[src/rtl/mem_burst_controller.sv]
// ---------------------------------------------------------------------------
// mem_burst_controller
//
// Byte-serial command interpreter sitting between a UART-style RX/TX FIFO
// pair and a single-port word memory.  Packets arrive as a command byte,
// AB address bytes (MSB first) and then, depending on the command, a
// length byte and/or data bytes.  Supported commands:
//   0x30 single read   : echo one word on TX
//   0x31 single write  : NB data bytes, one memory word
//   0x32 burst read    : LEN byte, echo LEN+1 words
//   0x33 burst write   : LEN byte, LEN+1 words of data
// Any other command byte is dropped and latches the sticky error flag.
//
// Ports
//   clk           in   rising-edge clock
//   rst_n         in   asynchronous active-low reset
//   rx_fifo_empty in   RX FIFO holds no byte
//   rx_fifo_rd_en out  RX pop, din valid the following cycle
//   din           in   RX byte
//   tx_fifo_full  in   TX FIFO cannot accept a byte
//   tx_fifo_wr_en out  TX push, dout sampled in the same cycle
//   dout          out  TX byte
//   mem_en        out  memory access enable
//   mem_we        out  per-byte memory write enable
//   mem_addr      out  memory word address
//   mem_din       out  memory write data
//   mem_dout      in   memory read data, one cycle after a read access
//   state_leds    out  [3:0] state code, [4] burst active, [5] sticky error
// ---------------------------------------------------------------------------
module mem_burst_controller #(
    parameter int FIFO_WIDTH = 8,
    parameter int MEM_WIDTH  = 16,
    parameter int MEM_DEPTH  = 256,
    localparam int NB        = MEM_WIDTH / 8,
    localparam int AW        = $clog2(MEM_DEPTH)
) (
    input  logic                  clk,
    input  logic                  rst_n,
    input  logic                  rx_fifo_empty,
    output logic                  rx_fifo_rd_en,
    input  logic [FIFO_WIDTH-1:0] din,
    input  logic                  tx_fifo_full,
    output logic                  tx_fifo_wr_en,
    output logic [FIFO_WIDTH-1:0] dout,
    output logic                  mem_en,
    output logic [NB-1:0]         mem_we,
    output logic [AW-1:0]         mem_addr,
    output logic [MEM_WIDTH-1:0]  mem_din,
    input  logic [MEM_WIDTH-1:0]  mem_dout,
    output logic [5:0]            state_leds
);

    localparam int AB = (AW + 7) / 8;

    localparam logic [3:0] S_IDLE      = 4'd0;
    localparam logic [3:0] S_READ_CMD  = 4'd1;
    localparam logic [3:0] S_READ_ADDR = 4'd2;
    localparam logic [3:0] S_READ_LEN  = 4'd3;
    localparam logic [3:0] S_READ_DATA = 4'd4;
    localparam logic [3:0] S_WRITE_MEM = 4'd5;
    localparam logic [3:0] S_READ_MEM  = 4'd6;
    localparam logic [3:0] S_ECHO      = 4'd7;
    localparam logic [3:0] S_DISCARD   = 4'd8;

    logic [3:0]           r_state;
    logic                 r_rdPend;
    logic [1:0]           r_byteCnt;
    logic                 r_cmdBurst;
    logic                 r_cmdWrite;
    logic [AW-1:0]        r_addr;
    logic [8:0]           r_count;
    logic [MEM_WIDTH-1:0] r_data;
    logic                 r_memPhase;
    logic                 r_burst;
    logic                 r_err;

    logic                 w_collect;
    logic                 w_rdEn;
    logic                 w_cmdLegal;
    logic                 w_lastWord;
    logic [3:0]           w_nextWordState;
    logic [AW-1:0]        w_addrNext;
    logic [MEM_WIDTH-1:0] w_dataNext;

    // Byte fetch handshake: a pop is issued only when no fetch is in flight,
    // and the popped byte is consumed in the cycle after (r_rdPend high).
    assign w_collect = (r_state == S_READ_CMD)  || (r_state == S_READ_ADDR) ||
                       (r_state == S_READ_LEN)  || (r_state == S_READ_DATA);
    assign w_rdEn    = w_collect && !r_rdPend && !rx_fifo_empty;

    assign w_cmdLegal = (din >= 8'h30) && (din <= 8'h33);

    // Shifting through the truncating cast keeps only the low AW bits, which
    // is exactly the "ignore address bits beyond AW" behaviour.
    assign w_addrNext = AW'({r_addr, din});
    assign w_dataNext = MEM_WIDTH'({r_data, din});

    assign w_lastWord      = (r_count == 9'd1);
    assign w_nextWordState = w_lastWord ? S_IDLE :
                             (r_cmdWrite ? S_READ_DATA : S_READ_MEM);

    // Main sequencer: parses the packet, runs the memory accesses and
    // steps address/count after every completed word.
    always_ff @(posedge clk or negedge rst_n) begin
        if (!rst_n) begin
            r_state    <= S_IDLE;
            r_rdPend   <= 1'b0;
            r_byteCnt  <= '0;
            r_cmdBurst <= 1'b0;
            r_cmdWrite <= 1'b0;
            r_addr     <= '0;
            r_count    <= '0;
            r_data     <= '0;
            r_memPhase <= 1'b0;
            r_burst    <= 1'b0;
            r_err      <= 1'b0;
        end else begin
            if (w_rdEn) begin
                r_rdPend <= 1'b1;
            end
            case (r_state)
                S_IDLE: begin
                    if (!rx_fifo_empty) begin
                        r_state <= S_READ_CMD;
                    end
                end
                S_READ_CMD: begin
                    if (r_rdPend) begin
                        r_rdPend   <= 1'b0;
                        r_byteCnt  <= '0;
                        r_cmdBurst <= din[1];
                        r_cmdWrite <= din[0];
                        if (w_cmdLegal) begin
                            r_state <= S_READ_ADDR;
                        end else begin
                            r_err   <= 1'b1;
                            r_state <= S_DISCARD;
                        end
                    end
                end
                S_READ_ADDR: begin
                    if (r_rdPend) begin
                        r_rdPend <= 1'b0;
                        r_addr   <= w_addrNext;
                        if (r_byteCnt == 2'(AB - 1)) begin
                            r_byteCnt <= '0;
                            r_count   <= 9'd1;
                            if (r_cmdBurst) begin
                                r_state <= S_READ_LEN;
                            end else if (r_cmdWrite) begin
                                r_state <= S_READ_DATA;
                            end else begin
                                r_state <= S_READ_MEM;
                            end
                        end else begin
                            r_byteCnt <= r_byteCnt + 2'd1;
                        end
                    end
                end
                S_READ_LEN: begin
                    if (r_rdPend) begin
                        r_rdPend <= 1'b0;
                        r_count  <= 9'(din) + 9'd1;
                        r_burst  <= 1'b1;
                        r_state  <= r_cmdWrite ? S_READ_DATA : S_READ_MEM;
                    end
                end
                S_READ_DATA: begin
                    if (r_rdPend) begin
                        r_rdPend <= 1'b0;
                        r_data   <= w_dataNext;
                        if (r_byteCnt == 2'(NB - 1)) begin
                            r_byteCnt <= '0;
                            r_state   <= S_WRITE_MEM;
                        end else begin
                            r_byteCnt <= r_byteCnt + 2'd1;
                        end
                    end
                end
                S_WRITE_MEM: begin
                    r_count <= r_count - 9'd1;
                    r_addr  <= r_addr + 1'b1;
                    r_state <= w_nextWordState;
                    if (w_lastWord) begin
                        r_burst <= 1'b0;
                    end
                end
                S_READ_MEM: begin
                    // Phase 0 issues the access, phase 1 picks up the data.
                    if (!r_memPhase) begin
                        r_memPhase <= 1'b1;
                    end else begin
                        r_memPhase <= 1'b0;
                        r_data     <= mem_dout;
                        r_byteCnt  <= '0;
                        r_state    <= S_ECHO;
                    end
                end
                S_ECHO: begin
                    // While TX is full nothing moves, so no byte is lost or repeated.
                    if (!tx_fifo_full) begin
                        r_data <= r_data << FIFO_WIDTH;
                        if (r_byteCnt == 2'(NB - 1)) begin
                            r_byteCnt <= '0;
                            r_count   <= r_count - 9'd1;
                            r_addr    <= r_addr + 1'b1;
                            r_state   <= w_nextWordState;
                            if (w_lastWord) begin
                                r_burst <= 1'b0;
                            end
                        end else begin
                            r_byteCnt <= r_byteCnt + 2'd1;
                        end
                    end
                end
                S_DISCARD: begin
                    r_state <= S_IDLE;
                end
                default: begin
                    r_state <= S_IDLE;
                end
            endcase
        end
    end

    assign rx_fifo_rd_en = w_rdEn;
    assign tx_fifo_wr_en = (r_state == S_ECHO) && !tx_fifo_full;
    assign dout          = r_data[MEM_WIDTH-1 -: FIFO_WIDTH];
    assign mem_en        = (r_state == S_WRITE_MEM) ||
                           ((r_state == S_READ_MEM) && !r_memPhase);
    assign mem_we        = (r_state == S_WRITE_MEM) ? {NB{1'b1}} : {NB{1'b0}};
    assign mem_addr      = r_addr;
    assign mem_din       = r_data;
    assign state_leds    = {r_err, r_burst, r_state};

endmodule

[config.mk]
export PLATFORM = asap7
export DESIGN_NAME = mem_burst_controller
export DESIGN_NICKNAME = d
export VERILOG_FILES = /design/src/rtl/mem_burst_controller.sv
export SDC_FILE = /design/constraint.sdc
export NUM_CORES = 1
export LEC_CHECK = 0
export BUFFER_PORTS_ARGS = -buffer_cell BUFx2_ASAP7_75t_R
export CAP_MARGIN = 20
export CORE_ASPECT_RATIO = 1.75
export CORE_UTILIZATION = 35
export CORNER = TC
export DETAILED_ROUTE_END_ITERATION = 12
export PLACE_DENSITY = 0.57
export SLEW_MARGIN = 20
export SYNTH_ARGS = -nofsm -noshare
export SYNTH_HDL_FRONTEND = slang
export SYNTH_SLANG_ARGS = --single-unit
[constraint.sdc]
# times in ps, capacitances in fF
create_clock -name clk -period 380 [get_ports clk]
set_clock_uncertainty 15 [all_clocks]
set_input_delay 57 -clock clk [delete_from_list [all_inputs] [get_ports clk]]
set_output_delay 57 -clock clk [all_outputs]
set_load 3 [all_outputs]
==> results.sh, run 1 <==
export IMPL_clk_pin_slew_ps=26
export IMPL_timing_rr_end="r_count[0]$_DFFE_PN0P_"
export IMPL_setup_viol=0
export IMPL_gr_total_overflow=0
export IMPL_crit_arrival_ps=290
export IMPL_crit_path_start_kind="flop"
export IMPL_pwr_density_cell_nw_per_um2=21100
export IMPL_power_mw=1.21
export IMPL_cp_top_family="flip-flops"
export IMPL_slew_viol_final=0
export IMPL_post_drt_wl_per_cell_um=2.09
export IMPL_path_max_fanout=6
export IMPL_grt_pass1_wl_um=1850
export IMPL_clock_latency_ps=58
export IMPL_stdcell_area_um2=57.4
export IMPL_grt_max_degree=46
export IMPL_dr_first_iter_drc_count=72
export IMPL_core_area_um2=135
export IMPL_multi_input_area_um2=25.5
export IMPL_layout_drive_gt1_share_pct=35.5
export IMPL_start_util_pct=35.6
export IMPL_fin_util_pct=42.4
export IMPL_reg2reg_depth=5
export IMPL_clkSinkCount=45
export IMPL_ys_warn_count=1
export IMPL_cpPeakStageDelay_ps=83
export IMPL_place_congestion=0.543
export IMPL_clock_path_buffers=2
export IMPL_synth_area_top_cells="DFFASRHQNx1 35%, AO21x1 5.3%, INVx1 4.1%"
export IMPL_ctsResizeCount=0
export IMPL_syn_area_um2=48.2
export IMPL_cts_made_buffers=5
export IMPL_cp_common_cell="BUFx3"
export IMPL_syn_inst=361
export IMPL_ant_nets=0
export IMPL_hold_depth=3
export IMPL_comb_power_share_pct=67.7
export IMPL_vias=3790
export IMPL_wl_um=1200
export IMPL_synth_cell_type_count=45
export IMPL_instances_no_fill=576
export IMPL_p_clk_share_pct=7.8
export IMPL_irDropWorstVdd_v=0.00403
export IMPL_hold_viol=0
export IMPL_holdBufCountCts=0
export IMPL_synth_top_cell_area_share_pct=35.4
export IMPL_final_nets=489
export IMPL_tightest_slew_ps=218
export IMPL_status="complete, no violations"
export IMPL_tritoncts="built"
export IMPL_power_frac_seq_pct=24.6
export IMPL_dieArea_um2=190
export IMPL_power_internal_mw=0.647
export IMPL_yosysSeqAreaShare_pct=35.4
export IMPL_synth_seq_cells=45
export IMPL_worstPathRequired_ps=308
export IMPL_hold_class="input port to flop"
export IMPL_critPathKind="flop to output pin"
export IMPL_critPathCaptureType="output pin"
export IMPL_route_detailed_drc=0
export IMPL_hold_start="mem_dout[0]"
export IMPL_synth_top_area_cell="DFFASRHQNx1"
export IMPL_rsz0062_at_grt="false"
export IMPL_placed_cell_area_um2=56.2
export IMPL_syn_area_per_cell_um2=0.133
export IMPL_fp_dieH_um=17.5
export IMPL_post_route_min_period_ps=362
export IMPL_dp_cells=566
export IMPL_fill_cells=734
export IMPL_grt_use_total_pct=7.64
export IMPL_dp_hpwl_um=933
export IMPL_period_share_pct=95.3
export IMPL_netSwitchingPower_mw=0.565
export IMPL_dieWidth_um=10.9
export IMPL_ios=71
export IMPL_slew_limit_headroom_pct=31.8
export IMPL_root_buffer="BUFx4"
export IMPL_totalNegativeSetupSlack_ps=0
export IMPL_total_leakage_power_nw=38.8
export IMPL_io_buffer_count=70
export IMPL_clock_fmax_mhz=2760
export IMPL_drt_first_pass_iters=2
export IMPL_rr_startpoint="r_state[2]$_DFFE_PN0P_"
export IMPL_reg2reg_slack_ps=38
export IMPL_h_tree_depth=2
export IMPL_maxCapViolations=0
export IMPL_sw_frac_of_total_pct=46.6
export IMPL_layout_area_seq_um2=17.1
export IMPL_crit_buf_inv=3
export IMPL_area_delta_synth_final_pct=19.1
export IMPL_holdPathEnd="mem_din[0]$_DFFE_PN0P_"
export IMPL_worstPathCellList="BUFx3, NOR2x1, BUFx3, AND3x1, AO21x1, BUFx2"
export IMPL_vias_per_cell=6.58
export IMPL_grt_pass1_vias=3515
export IMPL_cp_slowest_cell="DFFASRHQNx1"
export IMPL_num_rows=57
export IMPL_antennaDiodeCount=0
-- state kept, by name, summed over array words and instances, names as in the netlist --
signal	cells
r_state	4
r_cmdBurst	1
mem_addr	8
r_burst	1
r_rdPend	1
r_memPhase	1
r_err	1
r_byteCnt	2
r_count	9
r_cmdWrite	1
mem_din	16
-- metrics by stage --
stage | worst slack, ps | hold WS (ps)
floorplan | 74.1 | 20.8
global placement | 50.0 | 43.1
detailed placement | 45.1 | 43.3
CTS | 2.97 | 3.59
global route | 5.83 | 2.74
finish | 17.7 | 4.47
-- cell type report --
cell class / count / share of cell area (%)
clock buffers: 8 / 1.73
inverters: 49 / 3.86
multi-input cells: 231 / 44.4
flip-flops and latches: 45 / 29.7
well taps: 114 / 5.79
tie cells: 45 / 3.43
repair buffers: 84 / 11.0
-- layer usage --
layer | GRT usage, % | routed length [um] | up-vias
M6 | 0 | 0 | 0
M2 | 15.3 | 420 | 2123
M4 | 1.93 | 92 | 29
M7 | 0 | 0 | -
M5 | 2.18 | 39 | 0
M1 | - | - | 1419
M3 | 17.4 | 652 | 219
-- cell usage in the layout, fill, tap and decap left out, types with 2 or more instances in the layout --
master,n
AO21x1,29
OR3x1,18
OR4x1,6
AND4x1,10
INVx1,45
XOR2x2,5
AOI221x1,9
AO32x1,10
AOI21x1,14
BUFx2,71
NOR2x1,8
AO22x2,10
AO22x1,7
OR5x1,2
BUFx10,2
BUFx3,14
XNOR2x2,5
BUFx4,5
AND5x1,2
TIEHIx1,45
OA211x2,3
AND3x1,18
OAI21x1,4
OA21x2,16
DFFASRHQNx1,45
AO211x2,2
AND2x2,18
INVx2,3
NAND2x1,21
-- worst max path at each step --
stage / depth (start not counted) / from / endpoint / slack (ps)
floorplan: 6 / r_state[3]$_DFFE_PN0P_ / mem_en / 74
global placement: 6 / r_state[0]$_DFFE_PN0P_ / mem_din[15]$_DFFE_PN0P_ / 50
CTS: 5 / r_state[0]$_DFFE_PN0P_ / rx_fifo_rd_en / 3
global route: 6 / r_state[0]$_DFFE_PN0P_ / mem_en / 6
detailed placement: 6 / r_state[0]$_DFFE_PN0P_ / mem_din[15]$_DFFE_PN0P_ / 45
finish: 6 / r_state[0]$_DFFE_PN0P_ / mem_en / 18
-- cells by family after synthesis --
group,synth area share (%)
flip-flops,35.4
AO/OA/AOI/OAI,28.5
buffers and inverters,11.6
XOR/XNOR,3.33
other,0.0908
AND/OR/NAND/NOR,21.1
-- worst min-delay path: stages --
cell and delay, ps:
BUFx2 16, AOI221x1 13, AOI21x1 9
-- repair_timing --
action,CTS,global route
endpoints found under the setup margin,0,1
setup buffers,0,2
endpoints found under the hold margin,0,0
-- synthesized netlist by cell type (all sizes together) --
library cell,instances
INV,49
DFFASRHQN,45
BUF,35
AO21,29
NAND2,22
AND2,19
AND3,19
OR3,18
AO22,17
OA21,16
AOI21,14
AO32,11
AND4,10
AOI221,9
NOR2,9
OR4,6
XNOR2,5
XOR2,5
OAI21,4
OA211,3
AND5,2
AO211,2
AO221,2
OR5,2
AO33,1
AOI211,1
AOI22,1
NOR3,1
OA31,1
OAI22,1
OR2,1
TIEHI,1
-- power groups by stage --
stage,combinational (mW),sequential [mW],clock [mW]
6_report,0.820,0.298,0.0945
5_1_grt,0.857,0.302,0.101
4_1_cts,0.817,0.300,0.0962
3_5_place_dp,0.815,0.304,0
3_3_place_gp,0.810,0.304,0
2_1_floorplan,0.719,0.288,0
No activity file was read; power rests on OpenSTA's default activity.
==> inputs of run 2 (changes only) <==
CORE_UTILIZATION = 57   (was 35)
PLACE_DENSITY = 0.84   (was 0.57)
==> run 2 against run 1 <==
  * Global-route usage grew 2.9 points
  * Sequential share of layout area increased by 0.62 points
  * Die area shrank 33%
  * Hold slack improved by 0.30 ps
  * Fmax fell by 1.1%
  * Via count fell by 1.0%
  * Critical path type unchanged
  * Critical endpoint is now rx_fifo_rd_en
==> results.sh, run 2 (same netlist as run 1, synthesis figures left out) <==
export IMPL_clk_pin_slew_ps=27
export IMPL_fp_dieH_um=14.2
export IMPL_tritoncts="built"
export IMPL_fill_cells=438
export IMPL_place_congestion=0.563
export IMPL_wl_um=1060
export IMPL_rsz0062_at_grt="false"
export IMPL_cts_made_buffers=5
export IMPL_fin_util_pct=68.4
export IMPL_layout_commonest_cell="BUFx2"
export IMPL_stdcell_area_um2=56.2
export IMPL_start_util_pct=58.7
export IMPL_placed_cell_area_um2=55.4
export IMPL_io_buffer_count=70
export IMPL_antennaDiodeCount=0
export IMPL_slew_limit_headroom_pct=34.7
export IMPL_hold_viol=0
export IMPL_gr_total_overflow=0
export IMPL_crit_arrival_ps=294
export IMPL_ant_nets=0
export IMPL_critPathKind="flop to output pin"
export IMPL_instances_no_fill=547
export IMPL_largest_reg_flops=16
export IMPL_post_drt_wl_per_cell_um=1.94
export IMPL_wl_m2_um=320
export IMPL_ios=71
export IMPL_setup_viol=0
export IMPL_post_route_min_period_ps=366
export IMPL_grt_max_degree=46
export IMPL_grt_pass1_vias=3507
export IMPL_layout_drive_gt1_share_pct=35.1
export IMPL_dp_hpwl_um=835
export IMPL_drt_first_pass_iters=3
export IMPL_h_tree_depth=2
export IMPL_critPathCaptureType="output pin"
export IMPL_totalNegativeSetupSlack_ps=0
export IMPL_cts_setup_buffers=0
export IMPL_clock_fmax_mhz=2730
export IMPL_num_rows=44
export IMPL_holdBufCountCts=0
export IMPL_tightest_slew_ps=209
export IMPL_dp_cells=539
export IMPL_status="complete, no violations"
export IMPL_grt_pass1_wl_um=1690
export IMPL_vias=3752
export IMPL_vias_per_cell=6.86
export IMPL_total_leakage_power_nw=38.1
export IMPL_worstPathRequired_ps=308
export IMPL_area_delta_synth_final_pct=16.6
export IMPL_top_layer_used="M5"
export IMPL_route_detailed_drc=0
export IMPL_pwr_density_cell_nw_per_um2=21200
export IMPL_root_buffer="BUFx4"
export IMPL_clock_path_buffers=2
export IMPL_clock_latency_ps=58
export IMPL_crit_path_start_kind="flop"
export IMPL_irDropWorstVdd_v=0.00464
export IMPL_core_area_um2=82.1
export IMPL_power_mw=1.19
export IMPL_hold_class="input port to flop"
export IMPL_ctsResizeCount=0
export IMPL_path_max_fanout=14
export IMPL_mostFrequentLayoutCells="71 x BUFx2, 45 x INVx1, 45 x DFFASRHQNx1, 45 x TIEHIx1, 29 x AO21x1"
export IMPL_slew_viol_final=0
export IMPL_clkSinkCount=45
export IMPL_maxCapViolations=0
export IMPL_wl_m4_um=135
export IMPL_final_nets=486
export IMPL_grt_use_total_pct=10.5
export IMPL_dieArea_um2=127
export IMPL_dieWidth_um=8.95
export IMPL_period_share_pct=96.4
export IMPL_route_m3_wl_um=572
export IMPL_dr_first_iter_drc_count=112
[run 2: cell count changes in the layout (fill, tap and decap cells not counted), sizes merged]
cell | previous run | this run
BUF | 92 | 88
INV | 49 | 50
[run 2: path summary, 6_finish.rpt]
kind,depth (start not counted),slack [ps],start,endpoint
setup / recovery,5,14,r_state[1]$_DFFE_PN0P_,rx_fifo_rd_en
hold / removal,3,5,mem_dout[1],mem_din[1]$_DFFE_PN0P_
setup reg to reg,6,31,r_state[0]$_DFFE_PN0P_,mem_din[14]$_DFFE_PN0P_
hold reg to reg,1,42,mem_din[3]$_DFFE_PN0P_,mem_din[3]$_DFFE_PN0P_
max in group asynchronous,1,288,rst_n,mem_addr[2]$_DFFE_PN0P_
min in group asynchronous,1,16,rst_n,r_count[6]$_DFFE_PN0P_
[run 2: layout make-up]
cell class	count	area [um2]	area share, %
Multi-Input combinational cell	231	25.5	45.4
Tie cell	45	1.97	3.50
Inverter	49	2.22	3.94
Tap cell	88	2.57	4.57
Timing Repair Buffer	81	6.07	10.8
Clock inverter	1	0.0729	0.130
Clock buffer	7	0.758	1.35
Sequential cell	45	17.1	30.4
[run 2: through the flow]
stage	setup WS [ps]	hold slack (ps)
floorplan	74.1	20.8
global placement	46.3	43.0
detailed placement	40.8	43.7
CTS	16.4	4.54
global route	6.48	2.06
finish	13.8	4.77
[run 2: power breakdown]
part / internal, mW / switching (mW) / leakage [nW] / total (mW)
logic: 0.358 / 0.455 / 29.3 / 0.813
registers: 0.235 / 0.0610 / 7.82 / 0.296
clock network: 0.0364 / 0.0459 / 0.981 / 0.0823
[run 2: per-layer routing]
layer	GRT usage (%)	vias up
M6	0	0
M5	3.05	0
M2	21.5	2000
M7	0	-
M4	2.89	32
M1	-	1413
M3	23.3	307
[run 2: worst max-delay path, cell delays in order, from the launching register on]
cell,delay (ps)
DFFASRHQNx1,72
BUFx3,39
AND2x2,28
XNOR2x2,31
AND4x1,36
BUFx2,27
==> inputs of run 3 (changes only) <==
HOLD_SLACK_MARGIN = 15.0   (was unset)
==> run 3 against run 2 <==
  * Total power grew 1.2%
  * Core utilization grew 1.3 points
  * Sequential cell count is the same
  * First-iteration DRC count shrank 21%
  * Cell area grew 1.9%
  * Critical path type unchanged
  * Critical endpoint unchanged
==> results.sh, run 3 (same netlist as run 1, synthesis figures left out) <==
export IMPL_status="complete, no violations"
export IMPL_clock_fmax_mhz=2730
export IMPL_multi_input_area_um2=25.5
export IMPL_layout_drive_gt1_share_pct=37.1
export IMPL_tritoncts="built"
export IMPL_hold_viol=0
export IMPL_core_area_um2=82.1
export IMPL_tightest_slew_ps=219
export IMPL_root_buffer="BUFx4"
export IMPL_worstPathCellList="BUFx3, AND2x2, XNOR2x2, AND4x1, BUFx2"
export IMPL_setup_viol=0
export IMPL_grt_pass1_wl_um=1720
export IMPL_gr_total_overflow=0
export IMPL_io_buffer_count=70
export IMPL_area_delta_synth_final_pct=18.9
export IMPL_dp_hpwl_um=835
export IMPL_mostFrequentLayoutCells="86 x BUFx2, 45 x INVx1, 45 x DFFASRHQNx1, 45 x TIEHIx1, 29 x AO21x1"
export IMPL_slew_limit_headroom_pct=31.6
export IMPL_cp_top_family="flip-flops"
export IMPL_ios=71
export IMPL_path_max_fanout=14
export IMPL_layout_commonest_cell="BUFx2"
export IMPL_largest_reg_flops=16
export IMPL_clock_path_buffers=2
export IMPL_clk_pin_slew_ps=27
export IMPL_dr_first_iter_drc_count=89
export IMPL_period_share_pct=96.5
export IMPL_place_congestion=0.563
export IMPL_ant_nets=0
export IMPL_start_util_pct=58.7
export IMPL_totalNegativeSetupSlack_ps=0
export IMPL_fill_cells=433
export IMPL_reg2reg_depth=6
export IMPL_dieWidth_um=8.95
export IMPL_crit_arrival_ps=295
export IMPL_worstPathRequired_ps=308
export IMPL_cp_slowest_cell="DFFASRHQNx1"
export IMPL_maxCapViolations=0
export IMPL_fp_dieH_um=14.2
export IMPL_dieArea_um2=127
export IMPL_wl_um=1090
export IMPL_clock_latency_ps=58
export IMPL_post_route_min_period_ps=367
export IMPL_vias_per_cell=7.06
export IMPL_vias=3968
export IMPL_crit_path_start_kind="flop"
export IMPL_pwr_density_cell_nw_per_um2=21000
export IMPL_route_detailed_drc=0
export IMPL_slew_viol_final=0
export IMPL_cpPeakStageDelay_ps=72
export IMPL_critPathKind="flop to output pin"
export IMPL_crit_cells=5
export IMPL_hold_class="input port to asynchronous set/reset pin"
export IMPL_total_leakage_power_nw=39.3
export IMPL_cts_setup_buffers=0
export IMPL_layout_area_seq_um2=17.1
export IMPL_stdcell_area_um2=57.3
export IMPL_grt_pass1_vias=3578
export IMPL_num_rows=44
export IMPL_h_tree_depth=2
export IMPL_grt_use_total_pct=10.7
export IMPL_crit_buf_inv=2
export IMPL_post_drt_wl_per_cell_um=1.94
export IMPL_ctsResizeCount=0
export IMPL_placed_cell_area_um2=55.4
export IMPL_drt_first_pass_iters=3
export IMPL_clkSinkCount=45
export IMPL_rsz0062_at_grt="false"
export IMPL_irDropWorstVdd_v=0.00471
export IMPL_final_nets=501
export IMPL_grt_max_degree=46
export IMPL_cts_made_buffers=5
export IMPL_critPathCaptureType="output pin"
export IMPL_antennaDiodeCount=0
run 3: path summary, 6_finish.rpt:
kind	startpoint	endpoint	slack, ps
max	r_state[1]$_DFFE_PN0P_	rx_fifo_rd_en	13
min	rst_n	r_count[5]$_DFFE_PN0P_	11
max reg2reg	r_state[0]$_DFFE_PN0P_	mem_din[14]$_DFFE_PN0P_	32
min reg2reg	mem_din[3]$_DFFE_PN0P_	mem_din[3]$_DFFE_PN0P_	42
max in group asynchronous	rst_n	mem_addr[2]$_DFFE_PN0P_	285
min in group clk	din[0]	r_cmdWrite$_DFFE_PN0P_	21
run 3: layer usage:
layer | up-vias | global-route usage, % | share of wire [%] | routed length (um)
M7 | - | 0 | 0 | 0
M6 | 0 | 0 | 0 | 0
M5 | 0 | 3.05 | 3.1 | 34
M4 | 35 | 2.86 | 14 | 148
M3 | 331 | 24.0 | 53 | 582
M2 | 2159 | 21.8 | 30 | 325
M1 | 1443 | - | - | -
run 3: repair_timing:
action,in CTS,in global routing
setup endpoints to repair,0,0
hold buffers,14,1
endpoints found under the hold margin,8,1
run 3: where the power goes:
| group | internal, mW | switching (mW) | leakage [nW] | total (mW) |
|---|---|---|---|---|
| Clock | 0.0364 | 0.0458 | 0.981 | 0.0822 |
| Combinational | 0.367 | 0.461 | 30.5 | 0.827 |
| Sequential | 0.235 | 0.0613 | 7.82 | 0.296 |
| Total | 0.638 | 0.568 | 39.3 | 1.21 |
run 3: through the flow:
| stage | utilization, % | std cells | power (mW) | hold WS [ps] | setup slack [ps] |
|---|---|---|---|---|---|
| finish | 69.8 | 562 | 1.21 | 11.5 | 13.1 |
| floorplan | - | 405 | 1.01 | 20.8 | 74.1 |
| global route | 69.8 | 562 | 1.25 | 18.3 | 6.48 |
| detailed placement | 67.4 | 539 | 1.11 | 43.7 | 40.8 |
| CTS | 69.7 | 561 | 1.20 | 16.7 | 16.4 |
| global placement | 67.4 | 539 | 1.10 | 43.0 | 46.3 |
run 3: cell type report:
| type | instances | share of cell area (%) |
|---|---|---|
| Tap cell | 88 | 4.48 |
| Clock buffer | 7 | 1.32 |
| Multi-Input combinational cell | 231 | 44.5 |
| Inverter | 49 | 3.87 |
| Clock inverter | 1 | 0.127 |
| Sequential cell | 45 | 29.8 |
| Tie cell | 45 | 3.44 |
| Timing Repair Buffer | 96 | 12.5 |
